File: config.mk
export PLATFORM = asap7
export DESIGN_NAME = ff_bank_cfg
export DESIGN_NICKNAME = d
export VERILOG_FILES = /design/src/rtl/ff_bank_pkg.sv /design/src/rtl/ff_cell.sv /design/src/rtl/ff_bank_cfg.sv
export SDC_FILE = /design/constraint.sdc
export NUM_CORES = 1
export LEC_CHECK = 0
export ABC_CLOCK_PERIOD_IN_PS = 400
export BUFFER_PORTS_ARGS = -buffer_cell BUFx2_ASAP7_75t_R
export CORE_MARGIN = 1.5
export CORE_UTILIZATION = 35
export CORNER = TC
export CTS_CLUSTER_SIZE = 24
export DETAILED_ROUTE_END_ITERATION = 16
export RECOVER_POWER = 50
export SLEW_MARGIN = 20
export SYNTH_ARGS = -nofsm -noshare
export SYNTH_HDL_FRONTEND = slang
export SYNTH_HIERARCHICAL = 1
export SYNTH_MINIMUM_KEEP_SIZE = 0
export SYNTH_SLANG_ARGS = --single-unit
File: constraint.sdc
# times in ps, capacitances in fF
create_clock -name clk -period 400 [get_ports clk]
set_input_delay 60 -clock clk [delete_from_list [all_inputs] [get_ports clk]]
set_output_delay 60 -clock clk [all_outputs]
set_load 1 [all_outputs]
File: src/rtl/ff_bank_pkg.sv
// Shared types and constants for the configurable flip-flop bank.
package ff_bank_pkg;

  typedef enum logic [1:0] {
    MODE_SR = 2'b00,
    MODE_JK = 2'b01,
    MODE_D  = 2'b10,
    MODE_T  = 2'b11
  } mode_e;

  localparam int POL_HOLD = 0;
  localparam int POL_SET  = 1;
  localparam int POL_RST  = 2;

endpackage

File: src/rtl/ff_cell.sv
// Combinational next-state and SR-invalid detection for one flip-flop channel.
module ff_cell
  import ff_bank_pkg::*;
#(
  parameter int POLICY = POL_HOLD
) (
  input  logic  q,
  input  logic  a,
  input  logic  b,
  input  mode_e mode,
  output logic  q_nxt,
  output logic  inv
);

  always_comb begin
    q_nxt = q;
    inv   = 1'b0;
    unique case (mode)
      MODE_SR: begin
        unique case ({a, b})
          2'b00: q_nxt = q;
          2'b01: q_nxt = 1'b0;
          2'b10: q_nxt = 1'b1;
          default: begin
            // Unknown policy values fall back to hold so SR 11 never yields X.
            inv = 1'b1;
            case (POLICY)
              POL_SET: q_nxt = 1'b1;
              POL_RST: q_nxt = 1'b0;
              default: q_nxt = q;
            endcase
          end
        endcase
      end
      MODE_JK: begin
        unique case ({a, b})
          2'b00:   q_nxt = q;
          2'b01:   q_nxt = 1'b0;
          2'b10:   q_nxt = 1'b1;
          default: q_nxt = ~q;
        endcase
      end
      MODE_D:  q_nxt = a;
      default: q_nxt = a ? ~q : q;
    endcase
  end

endmodule

File: src/rtl/ff_bank_cfg.sv
// WIDTH-bit bank of mode-selectable flip-flops with SR-invalid event accounting.
module ff_bank_cfg
  import ff_bank_pkg::*;
#(
  parameter int               WIDTH   = 8,
  parameter int               CNT_W   = 8,
  parameter int               POLICY  = POL_HOLD,
  parameter logic [WIDTH-1:0] RST_VAL = '0
) (
  input  logic             clk,
  input  logic             rst,
  input  logic             en,
  input  logic [1:0]       mode,
  input  logic [WIDTH-1:0] a,
  input  logic [WIDTH-1:0] b,
  input  logic             err_clr,
  output logic [WIDTH-1:0] q,
  output logic [WIDTH-1:0] q_bar,
  output logic [WIDTH-1:0] invalid,
  output logic [CNT_W-1:0] err_cnt,
  output logic             err_sticky
);

  logic [WIDTH-1:0] q_q, q_d, q_nxt;
  logic [WIDTH-1:0] inv_q, inv_d, inv_cell;
  logic [CNT_W-1:0] cnt_q, cnt_d;
  logic             sticky_q, sticky_d;
  logic             ev;
  mode_e            mode_s;

  assign mode_s = mode_e'(mode);

  for (genvar i = 0; i < WIDTH; i++) begin : g_cell
    ff_cell #(.POLICY(POLICY)) u_cell (
      .q     (q_q[i]),
      .a     (a[i]),
      .b     (b[i]),
      .mode  (mode_s),
      .q_nxt (q_nxt[i]),
      .inv   (inv_cell[i])
    );
  end

  always_comb begin
    q_d   = q_q;
    inv_d = '0;
    if (en) begin
      q_d   = q_nxt;
      inv_d = inv_cell;
    end
  end

  // Cells only flag invalid in SR mode, so any gated invalid bit is an event.
  assign ev = |inv_d;

  always_comb begin
    cnt_d    = cnt_q;
    sticky_d = sticky_q;
    if (err_clr) begin
      cnt_d    = ev ? CNT_W'(1) : '0;
      sticky_d = ev;
    end else if (ev) begin
      sticky_d = 1'b1;
      if (cnt_q != '1) cnt_d = cnt_q + CNT_W'(1);
    end
  end

  always_ff @(posedge clk or negedge rst) begin
    if (!rst) begin
      q_q      <= RST_VAL;
      inv_q    <= '0;
      cnt_q    <= '0;
      sticky_q <= 1'b0;
    end else begin
      q_q      <= q_d;
      inv_q    <= inv_d;
      cnt_q    <= cnt_d;
      sticky_q <= sticky_d;
    end
  end

  assign q          = q_q;
  assign q_bar      = ~q_q;
  assign invalid    = inv_q;
  assign err_cnt    = cnt_q;
  assign err_sticky = sticky_q;

endmodule
==> impl_metrics.env, run 1 <==
export IMPL_p_leak_uw=0.0208
export IMPL_overflow=0
export IMPL_core_area_um2=67.4
export IMPL_ant_nets=0
export IMPL_cp_start_kind="input pin"
export IMPL_grt_first_pass_wirelength_um=833
export IMPL_synth_seq_cells=25
export IMPL_synthSimpleGateAreaFrac_pct=20.8
export IMPL_synth_comb_area_leader="compound AO/OA/AOI/OAI gates"
export IMPL_hpwl_um=410
export IMPL_wl_per_cell_um=1.53
export IMPL_via_per_inst=6.05
export IMPL_synthArstFlopShare_pct=100
export IMPL_synth_most_common_cell="INVx1"
export IMPL_crit_type="in2reg"
export IMPL_worst_setup_path_end_kind="flip-flop"
export IMPL_ctsHoldBuffers=0
export IMPL_min_period_over_period_pct=65.8
export IMPL_min_delay_path_class="in2async"
export IMPL_critPathRequiredTime_ps=449
export IMPL_cts_resized=0
export IMPL_ir_drop_v=0.00113
export IMPL_slew_headroom_pct=65.3
export IMPL_area_growth_pct=26.6
export IMPL_synth_area_um2=24.4
export IMPL_totalWireLength_um=524
export IMPL_grt_pass1_vias=1825
export IMPL_max_cap_violations=0
export IMPL_track_usage_pct=5.02
export IMPL_worstPathArrival_ps=312
export IMPL_m2Wirelength_um=205
export IMPL_nets=305
export IMPL_finalSetupTns_ps=0
export IMPL_vias=2069
export IMPL_status="completed"
export IMPL_synth_top_flop_cell="DFFASRHQNx1"
export IMPL_synth_xor_area_share_pct=0
export IMPL_cts_buffer_depth=2
export IMPL_die_w_um=11.4
export IMPL_diodes=0
export IMPL_postSynthCellCount=206
export IMPL_drt_initial_drc_count=49
export IMPL_m4_length_um=66
export IMPL_synth_compound_gate_area_share_pct=26.3
export IMPL_boundaryPins=55
export IMPL_core_rowCount=30
export IMPL_hold_slack_ps=19.2
export IMPL_cts_tree="done"
export IMPL_r2r_slack_ps=150
export IMPL_clock_sinks=25
export IMPL_post_route_min_period_ps=263
export IMPL_drv_slew=0
export IMPL_syn_area_per_cell_um2=0.119
export IMPL_power_uw=148
export IMPL_yosys_area_top_type="DFFASRHQNx1"
export IMPL_max_slew_worst_pin_slew_ps=111
export IMPL_die_h_um=11.4
export IMPL_drc=0
export IMPL_synth_area_top_cells="DFFASRHQNx1, INVx1, AO21x1"
export IMPL_yosysSeqAreaShare_pct=38.8
export IMPL_hold_viol_final=0
export IMPL_initial_core_util_pct=36.3
export IMPL_postCtsSetupRepairBufs=0
export IMPL_cp_max_fo=24
export IMPL_first_pass_iters=3
export IMPL_crit_start="mode[1]"
export IMPL_yosys_area_share_adder_pct=0
export IMPL_cts_buffers=3
export IMPL_portBuffers=54
export IMPL_final_core_util_pct=45.9
export IMPL_ys_types=23
export IMPL_fmax_mhz=3800
export IMPL_r2r_end="err_cnt[5]"
export IMPL_htreeDepth=1
export IMPL_cts_clk_slew_worst_paths_ps=42
export IMPL_crit_path_end="err_cnt[1]"
export IMPL_clock_skew_ps=4.07
export IMPL_clock_root_buffer="BUFx2"
export IMPL_worst_skew_pair_late_latency_ps=50
export IMPL_reg2regPathDepth=4
export IMPL_synth_common_cells="INVx1, DFFASRHQNx1, AO21x1"
export IMPL_setup_viol=0
export IMPL_drive_gt1_share_pct=36.2
export IMPL_rsz0062_at_grt="false"
export IMPL_reg2reg_from="err_cnt[0]"
export IMPL_synth_top_area_share_pct=38.8
export IMPL_grt_max_degree=27
export IMPL_dieArea_um2=129
export IMPL_ys_warn_count=40
export IMPL_p_per_area_nw_per_um2=4800
export IMPL_gp_congestion=0.507
export IMPL_m3_length_um=227
-- how the worst min path moves through the flow --
stage          slack (ps)         end  cells after the start        from
3_5_place_dp           63  err_cnt[7]                      1  err_cnt[7]
4_1_cts                19  err_cnt[7]                      1         rst
3_3_place_gp           63  err_cnt[7]                      1  err_cnt[7]
6_report               19  err_cnt[7]                      1         rst
2_1_floorplan          39  err_cnt[0]                      0         rst
5_1_grt                19  err_cnt[7]                      1         rst
-- cells by family (layout without fill, tap and decap cells) --
kind of cell,Yosys count,after routing
other,1,25
AO/OA/AOI/OAI,55,55
flip-flops,25,25
AND/OR/NAND/NOR,53,53
buffers and inverters,72,124
-- registers in the layout (all words and copies together), names as in the netlist --
| signal | flops |
|---|---|
| invalid | 8 |
| q | 8 |
| err_cnt | 8 |
| err_sticky | 1 |
-- metal layers --
metal,up-vias,global-route usage (%),part of all wire [%]
M1,819,-,-
M5,0,1.80,4.6
M4,28,3.11,13
M2,1100,10.8,39
M3,122,9.09,43
M7,-,0,0
M6,0,0,0
-- per-stage QoR --
step | std cells | setup WS (ps) | area (um2)
6_report | 342 | 137 | 30.9
5_1_grt | 342 | 132 | 30.9
4_1_cts | 342 | 139 | 30.9
3_5_place_dp | 338 | 80.2 | 30.6
3_3_place_gp | 338 | 82.8 | 30.6
2_1_floorplan | 230 | 156 | 25.5
-- cell type report --
type / count / area [um2]
repair buffers: 54 / 3.94
flip-flops and latches: 25 / 9.48
tie cells: 25 / 1.09
multi-input cells: 108 / 11.5
well taps: 60 / 1.75
inverters: 66 / 2.89
fillers: 384 / 36.4
clock buffers: 4 / 0.292
-- critical path, stage by stage --
cell and delay, ps:
BUFx2 44, INVx1 21, AND4x2 25, OR4x1 42, OA21x2 33, OA211x2 43
AO32x2 38
-- report_power, final --
part           switching, uW  internal (uW)
Combinational           28.3           27.4
Clock                   22.1           10.3
Sequential              5.87           54.4
Total                   56.3           92.1
-- cell usage in the layout, fill, tap and decap left out --
cell and count:
AOI21x1 1, AND2x2 9, AND3x1 9, BUFx2 58
OR4x1 7, OAI21x1 3, OA211x2 10, TIEHIx1 25
NOR2x1 15, AO21x1 17, AO32x2 3, OR4x2 1
AND4x2 8, OR3x1 1, INVx1 66, OA21x2 4
DFFASRHQNx1 25, AND5x1 1, OR5x1 2, AO22x1 8
AO221x2 9
No activity file was read; power rests on OpenSTA's default activity.
==> run 2, diff against run 1 <==
--- a/config.mk
+++ b/config.mk
@@ -5,7 +5,8 @@
 export SDC_FILE = /design/constraint.sdc
 export NUM_CORES = 1
 export LEC_CHECK = 0
-export ABC_CLOCK_PERIOD_IN_PS = 400
+export ABC_AREA = 1
+export ABC_CLOCK_PERIOD_IN_PS = 250
 export BUFFER_PORTS_ARGS = -buffer_cell BUFx2_ASAP7_75t_R
 export CORE_MARGIN = 1.5
 export CORE_UTILIZATION = 35
==> constraint.sdc (replaced) <==
# times in ps, capacitances in fF
create_clock -name clk -period 250 [get_ports clk]
set_input_delay 37.5 -clock clk [delete_from_list [all_inputs] [get_ports clk]]
set_output_delay 37.5 -clock clk [all_outputs]
set_load 1 [all_outputs]
==> impl_metrics.env, run 2 <==
export IMPL_crit_type="in2reg"
export IMPL_use_m3_pct=10.2
export IMPL_post_place_ws_ps=-23.6
export IMPL_cts_tree="done"
export IMPL_cp_start_kind="input pin"
export IMPL_r2r_end="err_cnt[0]"
export IMPL_setup_slack_ps=15.5
export IMPL_ir_drop_v=0.00226
export IMPL_clock_skew_ps=4.26
export IMPL_finalSetupTns_ps=0
export IMPL_area_growth_pct=34.7
export IMPL_vias=2291
export IMPL_max_cap_violations=0
export IMPL_synth_top_area_share_pct=31.8
export IMPL_layout_common_cells="BUFx2, INVx1, BUFx3, OAI21x1"
export IMPL_die_w_um=12.2
export IMPL_overflow=0
export IMPL_worstPathArrival_ps=266
export IMPL_synth_area_um2=29.8
export IMPL_core_rowCount=33
export IMPL_clock_root_buffer="BUFx2"
export IMPL_first_pass_iters=4
export IMPL_drive_gt1_share_pct=45.3
export IMPL_worst_setup_path_end_kind="flip-flop"
export IMPL_synth_top_flop_cell="DFFASRHQNx1"
export IMPL_drv_slew=0
export IMPL_r2r_slack_ps=29
export IMPL_place_area_um2=39.7
export IMPL_portBuffers=54
export IMPL_cp_max_fo=11
export IMPL_p_leak_uw=0.0282
export IMPL_min_period_over_period_pct=93.8
export IMPL_cts_clk_slew_worst_paths_ps=43
export IMPL_ant_nets=0
export IMPL_max_slew_worst_pin_slew_ps=120
export IMPL_cts_buffers=3
export IMPL_via_per_inst=5.52
export IMPL_synth_seq_cells=25
export IMPL_rsz0062_at_grt="false"
export IMPL_yosysSeqAreaShare_pct=31.8
export IMPL_place_inst=408
export IMPL_slew_headroom_pct=62.5
export IMPL_critPathRequiredTime_ps=282
export IMPL_ys_types=23
export IMPL_m4_usage_pct=2.23
export IMPL_syn_area_per_cell_um2=0.130
export IMPL_clock_sinks=25
export IMPL_busiest_layer="M2"
export IMPL_drt_initial_drc_count=49
export IMPL_initial_core_util_pct=36.4
export IMPL_synth_most_common_cell="INVx1"
export IMPL_nets=372
export IMPL_diodes=0
export IMPL_setup_viol=0
export IMPL_ys_warn_count=40
export IMPL_htreeDepth=1
export IMPL_grt_pass1_vias=2288
export IMPL_status="completed"
export IMPL_reg2regPathDepth=5
export IMPL_gp_congestion=0.527
export IMPL_synth_common_cells="INVx1, OAI21x1, DFFASRHQNx1"
export IMPL_dieArea_um2=150
export IMPL_p_per_area_nw_per_um2=7230
export IMPL_hpwl_um=520
export IMPL_final_area_um2=40.1
export IMPL_core_area_um2=81.8
export IMPL_post_route_min_period_ps=235
export IMPL_cts_buffer_depth=2
export IMPL_postSynthCellCount=229
export IMPL_layout_commonest_cell="BUFx2"
export IMPL_yosys_area_top_type="DFFASRHQNx1"
export IMPL_worst_skew_pair_late_latency_ps=50
export IMPL_track_usage_pct=5.17
export IMPL_grt_util_m2_pct=11.3
export IMPL_die_h_um=12.2
export IMPL_wl_per_cell_um=1.44
export IMPL_grt_first_pass_wirelength_um=1040
export IMPL_drc=0
export IMPL_synthArstFlopShare_pct=100
export IMPL_fmax_mhz=4260
export IMPL_hold_viol_final=0
export IMPL_synth_area_top_cells="DFFASRHQNx1, OAI21x1, AOI21x1"
export IMPL_grt_max_degree=26
export IMPL_totalWireLength_um=598
export IMPL_boundaryPins=55
export IMPL_cts_resized=0
export IMPL_reg2reg_from="err_cnt[1]"
export IMPL_min_delay_path_class="in2async"
export IMPL_finalNonFillerCells=415
[run 2: changes by cell type in the layout (fill, tap and decap cells not counted), sizes merged, moves of 9 or more]
cell / change
BUF: +42
INV: -14
NOR3: +10
OA211: -10
NAND2: +15
NOR2: +17
OAI21: +31
AOI21: +18
AO221: -9
[run 2: where the power goes]
group	internal (uW)	switching (uW)
Combinational	59.2	78.6
Sequential	90.6	8.71
Clock	16.4	36.4
Total	166	124
[run 2: through the flow]
step | hold slack (ps) | total power [uW] | utilization (%)
after CTS | 9.51 | 293 | 49.1
after global routing | 7.04 | 305 | 49.1
after detailed placement | 57.0 | 241 | 48.6
after floorplan | 16.3 | 183 | -
final | 10.4 | 290 | 49.1
after global placement | 57.0 | 240 | 48.6
[run 2: timing repair]
| item | in CTS | in global routing |
|---|---|---|
| hold endpoints to repair | 18 | 0 |
| setup buffers | 0 | 1 |
| hold buffers | 2 | 0 |
| setup endpoints to repair | 0 | 1 |
[run 2: kinds of logic after synthesis]
family          Yosys count  synth area share, %
buf+inv                  56                 10.8
simple gates             80                 32.4
other cells               1                0.147
compound gates           67                 24.9
flops                    25                 31.8
[run 2: worst max path at each step]
stage / start / cells after the start / to
5_1_grt: mode[0] / 10 / err_cnt[1]
3_3_place_gp: mode[1] / 10 / err_cnt[5]
4_1_cts: err_cnt[6] / 3 / err_cnt[6]
2_1_floorplan: err_cnt[0] / 5 / err_cnt[0]
6_report: mode[0] / 10 / err_cnt[3]
3_5_place_dp: mode[0] / 10 / err_cnt[3]
[run 2: cell type report]
cell class,count,area (um2)
inverters,52,2.61
tie cells,25,1.09
fillers,467,41.7
well taps,66,1.92
clock buffers,4,0.292
repair buffers,96,7.67
flip-flops and latches,25,9.48
multi-input cells,147,17.1
[run 2: critical path: stages]
cell,delay [ps]
BUFx2,19
BUFx2,42
INVx2,16
AND4x2,37
OAI21x1,15
NAND2x2,23
NOR2x2,20
NAND2x2,18
NAND2x2,18
OAI21x1,17
[run 2: per-layer routing]
metal | vias up | wire [um]
M7 | - | 0
M6 | 0 | 0
M5 | 0 | 24
M4 | 26 | 68
M3 | 114 | 279
M2 | 1211 | 226
M1 | 940 | -
==> run 3, diff against run 2 <==
--- a/config.mk
+++ b/config.mk
@@ -8,11 +8,14 @@
 export ABC_AREA = 1
 export ABC_CLOCK_PERIOD_IN_PS = 250
 export BUFFER_PORTS_ARGS = -buffer_cell BUFx2_ASAP7_75t_R
+export CELL_PAD_IN_SITES_DETAIL_PLACEMENT = 0
+export CELL_PAD_IN_SITES_GLOBAL_PLACEMENT = 2
 export CORE_MARGIN = 1.5
 export CORE_UTILIZATION = 35
 export CORNER = TC
-export CTS_CLUSTER_SIZE = 24
+export CTS_CLUSTER_SIZE = 10
 export DETAILED_ROUTE_END_ITERATION = 16
+export PLACE_DENSITY_LB_ADDON = 0.1
 export RECOVER_POWER = 50
 export SLEW_MARGIN = 20
 export SYNTH_ARGS = -nofsm -noshare
==> impl_metrics.env, run 3 (synthesis gave the netlist of run 2 again) <==
export IMPL_boundaryPins=55
export IMPL_cts_tree="done"
export IMPL_max_cap_violations=0
export IMPL_cts_buffers=3
export IMPL_status="completed"
export IMPL_min_path_cells=3
export IMPL_m3_length_um=277
export IMPL_cp_start_kind="input pin"
export IMPL_nets=375
export IMPL_reg2regPathDepth=5
export IMPL_hpwl_um=519
export IMPL_area_growth_pct=35.2
export IMPL_worst_skew_pair_late_latency_ps=51
export IMPL_drive_gt1_share_pct=45.2
export IMPL_setup_viol=0
export IMPL_min_delay_path_class="in2reg"
export IMPL_busiest_layer="M2"
export IMPL_core_rowCount=33
export IMPL_slew_headroom_pct=64.2
export IMPL_track_usage_pct=5.19
export IMPL_cts_clk_slew_worst_paths_ps=45
export IMPL_vias=2269
export IMPL_die_h_um=12.2
export IMPL_max_slew_worst_pin_slew_ps=114
export IMPL_use_m3_pct=9.89
export IMPL_finalNonFillerCells=418
export IMPL_crit_type="in2reg"
export IMPL_p_leak_uw=0.0285
export IMPL_clock_root_buffer="BUFx2"
export IMPL_cts_buffer_depth=2
export IMPL_power_uw=290
export IMPL_cp_max_fo=9
export IMPL_post_place_ws_ps=-27.7
export IMPL_portBuffers=54
export IMPL_drt_initial_drc_count=39
export IMPL_drc=0
export IMPL_hold_viol_final=0
export IMPL_gp_congestion=0.519
export IMPL_grt_max_degree=26
export IMPL_totalWireLength_um=598
export IMPL_grt_pass1_vias=2274
export IMPL_clock_skew_ps=5.17
export IMPL_layout_common_cells="BUFx2, INVx1, BUFx3, OAI21x1"
export IMPL_wl_per_cell_um=1.43
export IMPL_m2Wirelength_um=244
export IMPL_diodes=0
export IMPL_grt_util_m2_pct=11.8
export IMPL_clock_sinks=25
export IMPL_grt_first_pass_wirelength_um=1030
export IMPL_post_route_min_period_ps=234
export IMPL_via_per_inst=5.43
export IMPL_htreeDepth=1
export IMPL_first_pass_iters=2
export IMPL_m4_usage_pct=1.73
export IMPL_rsz0062_at_grt="false"
export IMPL_fmax_mhz=4280
export IMPL_core_area_um2=81.8
export IMPL_place_inst=411
export IMPL_overflow=0
export IMPL_drv_slew=0
export IMPL_min_period_over_period_pct=93.5
export IMPL_die_w_um=12.2
export IMPL_p_per_area_nw_per_um2=7200
export IMPL_final_core_util_pct=49.3
export IMPL_setup_slack_ps=16.2
export IMPL_worst_setup_path_end_kind="flip-flop"
export IMPL_m4_length_um=45
export IMPL_worstPathArrival_ps=266
export IMPL_layout_commonest_cell="BUFx2"
export IMPL_ant_nets=0
export IMPL_initial_core_util_pct=36.4
export IMPL_ir_drop_v=0.00167
export IMPL_critPathRequiredTime_ps=282
export IMPL_cts_resized=0
export IMPL_dieArea_um2=150
-- run 3: worst max-delay path, stage by stage --
cell	delay (ps)
BUFx2	18
BUFx2	34
INVx1	19
AND4x2	39
OAI21x1	16
NAND2x2	23
NOR2x2	22
NAND2x2	18
NAND2x2	19
OAI21x1	17
-- run 3: layer usage --
layer,vias up,part of all wire [%]
M1,946,-
M6,0,0
M2,1210,41
M4,31,7.5
M3,82,46
M7,-,0
M5,0,5.2
-- run 3: timing repair --
item,in CTS,in global routing
hold endpoints to repair,27,0
setup endpoints to repair,0,1
setup buffers,0,1
hold buffers,2,0
-- run 3: path summary, 6_finish.rpt --
| kind | start | end | slack (ps) |
|---|---|---|---|
| max in group asynchronous | rst | q[1] | 209 |
| worst max register to register | err_cnt[1] | err_cnt[6] | 26 |
| worst min register to register | err_sticky | err_sticky | 54 |
| worst min-delay path | err_clr | err_cnt[7] | 10 |
| worst max-delay path | mode[1] | err_cnt[1] | 16 |
| min in group asynchronous | rst | err_cnt[3] | 10 |
-- run 3: area by class of cell --
cell class | count | area, um2
fillers | 502 | 41.5
multi-input cells | 147 | 17.1
flip-flops and latches | 25 | 9.48
repair buffers | 99 | 7.92
inverters | 52 | 2.52
well taps | 66 | 1.92
tie cells | 25 | 1.09
clock buffers | 4 | 0.292
-- run 3: power by group --
part / internal [uW] / total, uW / switching [uW] / leakage (uW)
registers: 90.6 / 99.6 / 8.96 / 0.00389
clock network: 16.4 / 53.0 / 36.6 / 0.000273
logic: 59.7 / 137 / 77.7 / 0.0243
total: 167 / 290 / 123 / 0.0285
-- run 3: stage by stage --
stage	hold WS (ps)	setup TNS (ps)	cell area (um2)
after floorplan	16.3	0	30.9
after global placement	56.9	-150	40.0
after detailed placement	57.3	-176	40.0
after CTS	9.36	0	40.4
after global routing	7.62	0	40.3
final	9.87	0	40.3
